File: src/rtl/sw_debounce_if.sv
// Switch-conditioning bus: raw board levels in, debounced levels and edge strobes out.
`timescale 1ns/1ps
interface sw_debounce_if #(
  parameter int WIDTH = 10
);
  logic [WIDTH-1:0] sw_raw;
  logic [WIDTH-1:0] sw_clean;
  logic [WIDTH-1:0] sw_rise;
  logic [WIDTH-1:0] sw_fall;
  logic             sw_changed;

  modport master (
    output sw_raw,
    input  sw_clean,
    input  sw_rise,
    input  sw_fall,
    input  sw_changed
  );

  modport slave (
    input  sw_raw,
    output sw_clean,
    output sw_rise,
    output sw_fall,
    output sw_changed
  );
endinterface

File: src/rtl/sw_debounce.sv
// Per-bit two-flop synchroniser and stable-count debouncer for board switches/keys,
// producing clean levels plus registered one-cycle rise/fall strobes.
`timescale 1ns/1ps
module sw_debounce #(
  parameter int WIDTH         = 10,
  parameter int STABLE_CYCLES = 1000000
) (
  input  logic           clk,
  input  logic           rst_n,
  sw_debounce_if.slave   bus
);
  localparam int CNT_W = $clog2(STABLE_CYCLES);
  localparam logic [CNT_W-1:0] CNT_MAX = CNT_W'(STABLE_CYCLES - 1);
  localparam logic [CNT_W-1:0] CNT_ONE = CNT_W'(1);

  typedef enum logic {
    IDLE  = 1'b0,
    COUNT = 1'b1
  } state_t;

  logic [WIDTH-1:0] s1_p0;
  logic [WIDTH-1:0] s2_p1;
  logic [WIDTH-1:0] clean_p2;
  logic [WIDTH-1:0] rise_p2;
  logic [WIDTH-1:0] fall_p2;
  logic             changed_p2;

  logic [WIDTH-1:0] clean_nx;
  logic [WIDTH-1:0] rise_nx;
  logic [WIDTH-1:0] fall_nx;

  // Stage p0/p1: two-flop synchroniser; nothing downstream touches s1_p0
  always_ff @(posedge clk or negedge rst_n) begin
    if (!rst_n) begin
      s1_p0 <= '0;
      s2_p1 <= '0;
    end else begin
      s1_p0 <= bus.sw_raw;
      s2_p1 <= s1_p0;
    end
  end

  // Stage p2: per-bit mismatch counter and acceptance
  for (genvar b = 0; b < WIDTH; b++) begin : g_bit
    state_t           state_p2;
    state_t           state_nx;
    logic [CNT_W-1:0] cnt_p2;
    logic [CNT_W-1:0] cnt_nx;
    logic             clean_b;
    logic             rise_b;
    logic             fall_b;
    logic             mismatch;

    assign mismatch = (s2_p1[b] != clean_p2[b]);

    always_ff @(posedge clk or negedge rst_n) begin
      if (!rst_n) begin
        state_p2 <= IDLE;
        cnt_p2   <= '0;
      end else begin
        state_p2 <= state_nx;
        cnt_p2   <= cnt_nx;
      end
    end

    always_comb begin
      state_nx = state_p2;
      cnt_nx   = cnt_p2;
      clean_b  = clean_p2[b];
      rise_b   = 1'b0;
      fall_b   = 1'b0;
      case (state_p2)
        IDLE: begin
          // Counter is always zero here, so the first mismatch edge counts as one
          if (mismatch) begin
            state_nx = COUNT;
            cnt_nx   = CNT_ONE;
          end
        end
        COUNT: begin
          if (!mismatch) begin
            state_nx = IDLE;
            cnt_nx   = '0;
          end else if (cnt_p2 == CNT_MAX) begin
            state_nx = IDLE;
            cnt_nx   = '0;
            clean_b  = s2_p1[b];
            rise_b   = s2_p1[b];
            fall_b   = ~s2_p1[b];
          end else begin
            cnt_nx = cnt_p2 + CNT_ONE;
          end
        end
      endcase
    end

    assign clean_nx[b] = clean_b;
    assign rise_nx[b]  = rise_b;
    assign fall_nx[b]  = fall_b;
  end

  always_ff @(posedge clk or negedge rst_n) begin
    if (!rst_n) begin
      clean_p2   <= '0;
      rise_p2    <= '0;
      fall_p2    <= '0;
      changed_p2 <= 1'b0;
    end else begin
      clean_p2   <= clean_nx;
      rise_p2    <= rise_nx;
      fall_p2    <= fall_nx;
      changed_p2 <= |(rise_nx | fall_nx);
    end
  end

  assign bus.sw_clean   = clean_p2;
  assign bus.sw_rise    = rise_p2;
  assign bus.sw_fall    = fall_p2;
  assign bus.sw_changed = changed_p2;
endmodule

File: src/flat_wrapper.sv
// flat-port wrapper written by rule: the top's interface ports become plain ports
module sw_debounce_flat 
#(
  parameter int WIDTH         = 10,
  parameter int STABLE_CYCLES = 1000000
)
  (clk, rst_n, bus_sw_raw, bus_sw_clean, bus_sw_rise, bus_sw_fall, bus_sw_changed);
  sw_debounce_if #(.WIDTH(WIDTH)) bus_i ();
  input  logic clk;
  input  logic rst_n;
  input wire logic [$bits(bus_i.sw_raw)-1:0] bus_sw_raw;
  output wire logic [$bits(bus_i.sw_clean)-1:0] bus_sw_clean;
  output wire logic [$bits(bus_i.sw_rise)-1:0] bus_sw_rise;
  output wire logic [$bits(bus_i.sw_fall)-1:0] bus_sw_fall;
  output wire logic [$bits(bus_i.sw_changed)-1:0] bus_sw_changed;
  assign bus_i.sw_raw = bus_sw_raw;
  assign bus_sw_clean = bus_i.sw_clean;
  assign bus_sw_rise = bus_i.sw_rise;
  assign bus_sw_fall = bus_i.sw_fall;
  assign bus_sw_changed = bus_i.sw_changed;
  sw_debounce #(.WIDTH(WIDTH), .STABLE_CYCLES(STABLE_CYCLES)) u_core (.clk(clk), .rst_n(rst_n), .bus(bus_i));
endmodule
File: config.mk
export PLATFORM = ihp-sg13g2
export DESIGN_NAME = sw_debounce_flat
export DESIGN_NICKNAME = d
export VERILOG_FILES = /design/src/rtl/sw_debounce_if.sv /design/src/rtl/sw_debounce.sv /design/src/flat_wrapper.sv
export SDC_FILE = /design/constraint.sdc
export NUM_CORES = 1
export LEC_CHECK = 0
export BUFFER_PORTS_ARGS = -buffer_cell sg13g2_buf_2
export CORE_AREA = 18 18 260 263
export CTS_CLUSTER_DIAMETER = 50
export DETAILED_ROUTE_END_ITERATION = 7
export DIE_AREA = 0 0 278 281
export GPL_ROUTABILITY_DRIVEN = 0
export PLACE_DENSITY_LB_ADDON = 0.3
export SLEW_MARGIN = 10
export SYNTH_ARGS = -nofsm -noshare
export SYNTH_HDL_FRONTEND = slang
export SYNTH_SLANG_ARGS = --single-unit
File: constraint.sdc
create_clock -name clk -period 2.8 [get_ports clk]
set_input_delay 0.14 -clock clk [delete_from_list [all_inputs] [get_ports clk]]
set_output_delay 0.14 -clock clk [all_outputs]
set_load 0.02 [all_outputs]
# == After elaboration in Yosys (flattened, before gate mapping) ==
# Cells that the tools add are included.
# Widths: inputs -> output; s select.
# totals
regBits,261
out_inout_bits,31
# classes
eq_ne,30
addsub,10
n_reduce_logical,11
bitwise,21
n_mux,140
# op_table
operator,n
$mux 20,30
$pmux 20 s2,10
$add 20x1->20 const B,10
$eq 20x20->1 const B,10
$mux 1,90
$reduce_and 3->1,10
$ne 2x1->1 const B,10
$not 1->1,20
$pmux 1 s2,10
$ne 1x1->1,10
$or 10x10->10,1
$reduce_or 10->1,1

# == Logic depth before layout (Yosys ltp) ==
# Gate-level depths: netlist of run 1.
# depth
depth_word,6
ltp_mapped,9
mapped_depth_nobuf,5

# == Least setup slack after synthesis of run 1 ==
# Ideal clock, no wire load.
# synth_timing
kind,flip-flop to flip-flop
startpoint,reg u_core.g_bit[1].cnt_p2[0]
endpoint,reg u_core.g_bit[1].cnt_p2[15]
synth_period_minus_slack_ns,1.302
stages_incl_launch_ff,8
t_required_ns,2.681
setup_time_ns,0.119
n_path_buf,2
slack_ns,1.498
t_arrival_ns,1.183
path_cell_list,dfrbpq_1 buf_16 nand4_1 buf_4 nor4_2 nand4_1 a21o_1 a21o_1
# synth_via
elab_chain_cells,4
word_cells_on_any_way,5
# synth_rtl
element,line_no,text
start: declaration,sw_debounce.sv:47,logic [CNT_W-1:0] cnt_p2;
start signal: assignment,sw_debounce.sv:62,cnt_p2 <= cnt_nx;
$add 20x1->20 / $eq 20x20->1 (equally long branches),"sw_debounce.sv:91, sw_debounce.sv:84",
$mux 20 (*),sw_debounce.sv:84,end else if (cnt_p2 == CNT_MAX) begin
$mux 20 (*),sw_debounce.sv:81,if (!mismatch) begin
$pmux 20 s2 (*),sw_debounce.sv:72,case (state_p2)
# Mark *: on every way between the ends. The rest lies on a longest branch, timed or not.
# A chain may end at the register's enable or synchronous reset.

# == Final worst setup path of run 1 ==
# layout_timing
startpoint,reg u_core.g_bit[2].cnt_p2[0]
endpoint,reg u_core.g_bit[2].cnt_p2[18]
# layout_via
elab_chain_cells,4
word_cells_on_any_way,5
# layout_rtl
element,line_no
start: declaration,sw_debounce.sv:47
start signal: assignment,sw_debounce.sv:62
$add 20x1->20 / $eq 20x20->1 (equally long branches),"sw_debounce.sv:91, sw_debounce.sv:84"
$mux 20 (*),sw_debounce.sv:84
$mux 20 (*),sw_debounce.sv:81
$pmux 20 s2 (*),sw_debounce.sv:72
# Marked as above.

==> results by group, run 1 <==
Run status
  • Outcome: finished clean

Floorplanning
  • Die Ht: 281 um
  • Die Width: 278 um
  • DIE AREA: 0.0781 mm2
  • Boundary Pins: 43
  • Row Count: 64
  • Core Area: 0.0584 mm2
  • Initial Util: 0.447
  • Tap Count: 0

Critical path
  • Critical Path RT: 2.98 ns
  • CP Max Fanout: 8
  • Startpoint type of the worst setup path: flop
  • Crit. End Element: flop
  • Critical path arrival: 1.82 ns
  • Crit Path Category: flop to flop

Global routing
  • Number of global-route vias before repair: 11900
  • Total grt overflow: 0
  • First-pass GRT wire length: 70500 um
  • Antenna violations before repair: 0
  • Largest net degree at the start of global routing: 9
  • GRT Total Usage: 0.0701

Layout
  • Design area: 0.0291 mm2
  • Area delta synth->final: 11.6%
  • Area occupied by multi-input gates: 0.0112 mm2
  • Layout cell share with drive strength beyond 1: 0.0844
  • Final Core Density: 0.498
  • Nets: 1759
  • Register cell area after layout: 0.0128 mm2
  • FILL cells: 3253
  • # diodes: 0

Timing
  • Actual slew at the worst max-slew pin: 0.466 ns
  • Total negative slack: 0 ns
  • Final Hold Vio Count: 0
  • Fin crit share: 0.587
  • Max-fanout violation count: 0
  • Slew Limit Fails: 0
  • Final WS setup: 1.16 ns
  • Slew margin rel.: 0.814
  • RSZ-0062 raised after global routing: false
  • Minimum clock period: 1.64 ns
  • Final Hold Slack: 0.0994 ns
  • Setup-failing EPs final: 0
  • Peak Freq: 0.608 GHz
  • Skew final: 0.00843 ns

Job
  • Max Cap Violations: 0

Route
  • Vias per inst: 6.80
  • DR WL/cell: 23.5 um
  • Routed WL: 41700 um
  • Via Count: 12100
  • First-pass detailed-route iteration total: 5
  • Detail Route Antenna Nets: 0
  • DRC viols: 0
  • Initial DRC count: 663

Power and ir drop
  • Clock power frac: 0.470
  • Sw Pwr: 1.59 mW
  • Int Power: 8.62 mW
  • Pwr dens: 351 mW/mm2
  • Switching power share of the total: 0.156
  • Comb pwr share: 0.025
  • VDD IR max: 10200 uV
  • Sequential fraction of design power: 0.505
  • Leak pwr: 2010 nW

Synth
  • Yosys top cell by area: dfrbpq_1
  • Area contributors post-synth: dfrbpq_1, o21ai_1, nand3_1
  • Flops & latches, synth: 261
  • Register area share after synthesis: 0.490
  • Mapped cell area: 0.0261 mm2
  • Syn Area/Cell: 15.4 um2
  • Post-synth net total: 1707
  • Synth Warn #: 1
  • Synth cell types: 33
  • Mapped Cells: 1695
  • Area share of the largest cell type after synthesis: 0.490

Placed design
  • Port Buffers: 42
  • Setup slack after placement: 1.19 ns
  • DP Area: 0.0258 mm2
  • Final HPWL DP: 30300 um

Clock network
  • Deepest clock path buffer count: 3
  • CTS tree: built
  • CTS Hold Bufs: 10
  • CTS HTree Levels: 3
  • Worst-path clk slew: 0.02 ns
  • Latest clock arrival within the worst-skew pair: 0.32 ns
  • Post-CTS sizing: 0
  • CTS buffer count: 55
  • Clock sinks: 261
  • Post-CTS Setup Bufs: 0
  • Clk root buf: buf_8

Hold path
  • Hold Crit Class: primary input to async pin
[cell usage in the layout, fill, tap and decap left out, types with 10 or more instances in the layout]
master,count
nand3_1,163
nand2_1,123
a22oi_1,49
nor2b_1,15
dfrbpq_1,261
a21o_1,15
and4_1,28
a21oi_1,91
inv_1,98
and2_1,44
nor2_1,132
nor3_1,49
and3_1,14
xnor2_1,10
nand3b_1,10
nand4_1,110
dlygate4sd3_1,10
or4_1,11
o21ai_1,204
buf_2,44
nor4_2,14
buf_1,122
or3_1,17
xor2_1,11
nor4_1,17
buf_8,14
buf_16,59
[through the flow]
step	std cells	power, mW
after floorplan	1695	5.36
after global placement	1680	5.44
after detailed placement	1680	5.44
after CTS	1778	10.3
after global routing	1778	10.5
final	1778	10.2
[path summary, 6_finish.rpt]
kind / from / end / slack, ns / depth (start not counted)
max in group asynchronous: rst_n / u_core.g_bit[1].cnt_p2[0]$_DFFE_PN0P_ / 1.80 / 5
min: rst_n / u_core.g_bit[3].cnt_p2[1]$_DFFE_PN0P_ / 0.1 / 1
min in group clk: u_core.s1_p0[9]$_DFF_PN0_ / u_core.s2_p1[9]$_DFF_PN0_ / 0.19 / 0
min reg2reg: u_core.s1_p0[9]$_DFF_PN0_ / u_core.s2_p1[9]$_DFF_PN0_ / 0.19 / 0
max reg2reg: u_core.g_bit[2].cnt_p2[0]$_DFFE_PN0P_ / u_core.g_bit[2].cnt_p2[18]$_DFFE_PN0P_ / 1.16 / 5
max: u_core.g_bit[2].cnt_p2[0]$_DFFE_PN0P_ / u_core.g_bit[2].cnt_p2[18]$_DFFE_PN0P_ / 1.16 / 5
[sequential cells by signal, summed over array words and instances, names as in the netlist]
signal / count
u_core.bus.sw_fall: 10
u_core.g_bit.cnt_p2: 200
u_core.s2_p1: 10
u_core.bus.sw_changed: 1
u_core.bus.sw_rise: 10
u_core.g_bit.state_p2: 10
u_core.bus.sw_clean: 10
u_core.s1_p0: 10
[routing by layer]
metal	track usage	vias up	routed length, um
Metal1	-	6301	-
Metal2	0.174	5529	22000
Metal4	0.00120	2	1120
Metal3	0.111	263	18600
Metal5	0	-	3
[power groups by stage]
stage               Combinational (mW)  Sequential (mW)  Clock, mW
floorplan                        0.195             5.16          0
global placement                 0.248             5.19          0
detailed placement               0.253             5.19          0
CTS                              0.262             5.15       4.85
global route                     0.296             5.16       5.01
finish                           0.260             5.15       4.80
[worst max-delay path, cell delays in order, from the launching register on]
cell      delay, ns
dfrbpq_1       0.25
nand4_1        0.42
nor2_1         0.38
nand4_1        0.22
nand3b_1       0.14
a22oi_1        0.10
[layout make-up]
| type | count | area share |
|---|---|---|
| clock buffers | 73 | 0.103 |
| clock inverters | 15 | 0.00393 |
| inverters | 93 | 0.0174 |
| multi-input cells | 1160 | 0.386 |
| flip-flops and latches | 261 | 0.439 |
| repair buffers | 176 | 0.0498 |
[synth_stat cells]
cell / instances
dfrbpq_1: 261
o21ai_1: 204
nand3_1: 163
buf_1: 133
nor2_1: 132
nand2_1: 123
nand4_1: 110
inv_1: 93
a21oi_1: 91
a22oi_1: 49
nor3_1: 49
and2_1: 44
buf_2: 34
and4_1: 28
nor4_1: 17
or3_1: 17
a21o_1: 15
nor2b_1: 15
and3_1: 14
nor4_2: 14
or4_1: 11
xor2_1: 11
nand3b_1: 10
xnor2_1: 10
mux2_1: 9
buf_4: 8
nand2b_1: 8
nor3_2: 8
buf_8: 5
or2_1: 5
a221oi_1: 2
buf_16: 1
nand2_2: 1
[cell families after synthesis]
| group | Yosys count | share of synthesized area |
|---|---|---|
| and+or+nand+nor | 769 | 0.282 |
| AOI/OAI and AO/OA | 361 | 0.131 |
| buffers and inverters | 274 | 0.0790 |
| DFF | 261 | 0.490 |
| xor gates and xnor gates | 21 | 0.0117 |
| muxes | 9 | 0.00626 |
Note: power is estimated with default switching activity, not from simulation.
==> inputs of run 2 (changes only) <==
==> constraint.sdc (replaced) <==
create_clock -name clk -period 1.66 [get_ports clk]
set_input_delay 0.083 -clock clk [delete_from_list [all_inputs] [get_ports clk]]
set_output_delay 0.083 -clock clk [all_outputs]
set_load 0.02 [all_outputs]
==> run 2 against run 1 <==
Net effect: sequential cell count unchanged; critical path depth increased by 1; clock skew rose by 0.0017 ns; non-clock buffer count rose by 37.
==> results by group, run 2 (synthesis results as in run 1) <==
Run status
  • Outcome: finished clean

Clock network
  • Worst-path clk slew: 0.03 ns (about the same)
  • Clk root buf: buf_8
  • Clock sinks: 261 (unchanged)
  • CTS buffer count: 53 (-3.6%)
  • Post-CTS sizing: 0 (unchanged)
  • Latest clock arrival within the worst-skew pair: 0.33 ns (about the same)
  • Post-CTS Setup Bufs: 0 (unchanged)
  • Deepest clock path buffer count: 3 (unchanged)
  • CTS HTree Levels: 3 (unchanged)
  • CTS tree: built

Global routing
  • Largest net degree at the start of global routing: 9 (unchanged)
  • Number of global-route vias before repair: 11900 (+0.29%)
  • Total grt overflow: 0 (unchanged)
  • First-pass GRT wire length: 71900 um (+1.9%)
  • Antenna violations before repair: 0 (unchanged)
  • Top Usage Layer GRT: Metal2
  • GR Metal2 Demand/Resource: 0.181 (+0.00702)
  • Metal3 GRT Util: 0.113 (+0.00179)
  • GRT Total Usage: 0.0719 (+0.00184)
  • Metal4 usage: 0.000163 (-0.00103)

Critical path
  • Cell family with most CP delay: simple AND/OR/NAND/NOR gates
  • Critical path buffers and inverters: 1 (+1)
  • Startpoint type of the worst setup path: flop
  • Critical Path RT: 1.86 ns (-1.12 ns)
  • CP Max Fanout: 8 (unchanged)
  • Worst path slowest cell: nand4_1
  • Crit-path max cell delay: 0.32 ns (-0.10 ns)
  • Sequence of cells on the critical path: nand4_1 > nor3_2 > nand4_1 > buf_1 > nand4_1 > a22oi_1
  • Crit. End Element: flop
  • Cell mode on critical path: nand4_1
  • Critical path arrival: 1.68 ns (-0.14 ns)
  • Crit Path Category: flop to flop

Floorplanning
  • Row Count: 64 (unchanged)
  • Die Ht: 281 um (unchanged)
  • Tap Count: 0 (unchanged)
  • Die Width: 278 um (unchanged)
  • Boundary Pins: 43 (unchanged)
  • Core Area: 0.0584 mm2 (unchanged)
  • Initial Util: 0.447 (unchanged)
  • DIE AREA: 0.0781 mm2 (unchanged)

Power and ir drop
  • Pwr dens: 570 mW/mm2 (+62%)
  • Sw Pwr: 2.64 mW (+66%)
  • VDD IR max: 9770 uV (-4.2%)
  • Clock power frac: 0.449 (-0.021)
  • Leak pwr: 2000 nW (-0.69%)
  • Sequential fraction of design power: 0.524 (+0.019)
  • Int Power: 14.0 mW (+62%)
  • Comb pwr share: 0.028 (+0.003)
  • Switching power share of the total: 0.159 (+0.00324)

Layout
  • Layout cell share with drive strength beyond 1: 0.0840 (-0.000387)
  • Biggest register: u_core.g_bit.cnt_p2
  • # diodes: 0 (unchanged)
  • FILL cells: 3307 (+1.7%)
  • Design area: 0.0291 mm2 (about the same)
  • Area delta synth->final: 11.7% (about the same)
  • Commonest non-fill, non-tap cells in the layout: dfrbpq_1, o21ai_1, nand3_1, buf_1, nor2_1
  • Nets: 1794 (+2.0%)
  • Non-filler cells, final: 1810 (+1.8%)
  • Most common cell after layout, fill and taps aside: dfrbpq_1
  • Area occupied by multi-input gates: 0.0112 mm2 (unchanged)
  • Register cell area after layout: 0.0128 mm2 (unchanged)
  • Max FFs per register: 200 (unchanged)

Timing
  • Fin crit share: 0.891 (+0.304)
  • Actual slew at the worst max-slew pin: 0.397 ns (-0.0692 ns)
  • Total negative slack: 0 ns (unchanged)
  • Skew final: 0.0101 ns (+0.00171 ns)
  • Peak Freq: 0.676 GHz (+11%)
  • Slew margin rel.: 0.842 (+0.0276)
  • Minimum clock period: 1.48 ns (-0.165 ns)
  • Final Hold Vio Count: 0 (unchanged)
  • Slew Limit Fails: 0 (unchanged)
  • Setup-failing EPs final: 0 (unchanged)
  • Final Hold Slack: 0.0346 ns (-0.0648 ns)
  • Max-fanout violation count: 0 (unchanged)
  • RSZ-0062 raised after global routing: false

Route
  • Routed WL: 42600 um (+2.1%)
  • Detail Route Antenna Nets: 0 (unchanged)
  • DRC viols: 0 (unchanged)
  • First-pass detailed-route iteration total: 4 (-1)
  • Initial DRC count: 764 (+15%)
  • Via Count: 12100 (+0.11%)
  • DR WL/cell: 23.5 um (+0.32%)
  • Vias per inst: 6.69 (-1.7%)

Hold path
  • Hold Crit Class: primary input to async pin

Placed design
  • # placed instances: 1717 (+2.2%)
  • DP Area: 0.0261 mm2 (+1.2%)
  • Final HPWL DP: 31000 um (+2.3%)
  • Port Buffers: 42 (unchanged)

Job
  • Max Cap Violations: 0 (unchanged)
-- run 2: cell count changes in the layout (fill, tap and decap cells not counted), sizes merged --
| cell | change |
|---|---|
| inv | +3 |
| buf | +29 |
-- run 2: cell type report --
type,count,share of cell area
clock inverters,18,0.00517
repair buffers,213,0.0604
multi-input cells,1160,0.386
clock buffers,65,0.0923
flip-flops and latches,261,0.439
inverters,93,0.0174
-- run 2: path summary, 6_finish.rpt --
kind	cells after the start	end	slack, ns	startpoint
worst max-delay path	6	u_core.g_bit[5].cnt_p2[17]$_DFFE_PN0P_	0.18	u_core.g_bit[5].cnt_p2[0]$_DFFE_PN0P_
worst min-delay path	1	u_core.g_bit[3].cnt_p2[4]$_DFFE_PN0P_	0.03	rst_n
worst max register to register	6	u_core.g_bit[5].cnt_p2[17]$_DFFE_PN0P_	0.18	u_core.g_bit[5].cnt_p2[0]$_DFFE_PN0P_
worst min register to register	0	u_core.s2_p1[0]$_DFF_PN0_	0.19	u_core.s1_p0[0]$_DFF_PN0_
max in group asynchronous	4	u_core.g_bit[8].cnt_p2[8]$_DFFE_PN0P_	1.02	rst_n
min in group clk	0	u_core.s2_p1[0]$_DFF_PN0_	0.19	u_core.s1_p0[0]$_DFF_PN0_
-- run 2: power groups by stage --
stage          registers, mW  logic [mW]  clock network [mW]
5_1_grt                 8.70       0.520                7.79
4_1_cts                 8.69       0.464                7.52
6_report                8.69       0.460                7.45
2_1_floorplan           8.71       0.328                   0
3_3_place_gp            8.75       0.436                   0
3_5_place_dp            8.76       0.446                   0
-- run 2: metal layers --
| layer | wire, um | vias up | part of all wire |
|---|---|---|---|
| Metal1 | - | 6388 | - |
| Metal2 | 23000 | 5499 | 0.54 |
| Metal3 | 18600 | 221 | 0.44 |
| Metal4 | 967 | 0 | 0.023 |
| Metal5 | 0 | - | 0 |
-- run 2: what timing repair did --
action                                  CTS  global route
hold buffers                             10             0
hold endpoints to repair                 10             0
endpoints found under the setup margin    0             0
-- run 2: through the flow --
stage	worst slack [ns]	power, mW	util
global placement	0.255	9.19	0.447
CTS	0.196	16.7	0.499
floorplan	0.358	9.04	-
finish	0.181	16.6	0.499
detailed placement	0.229	9.20	0.447
global route	0.0378	17.0	0.499
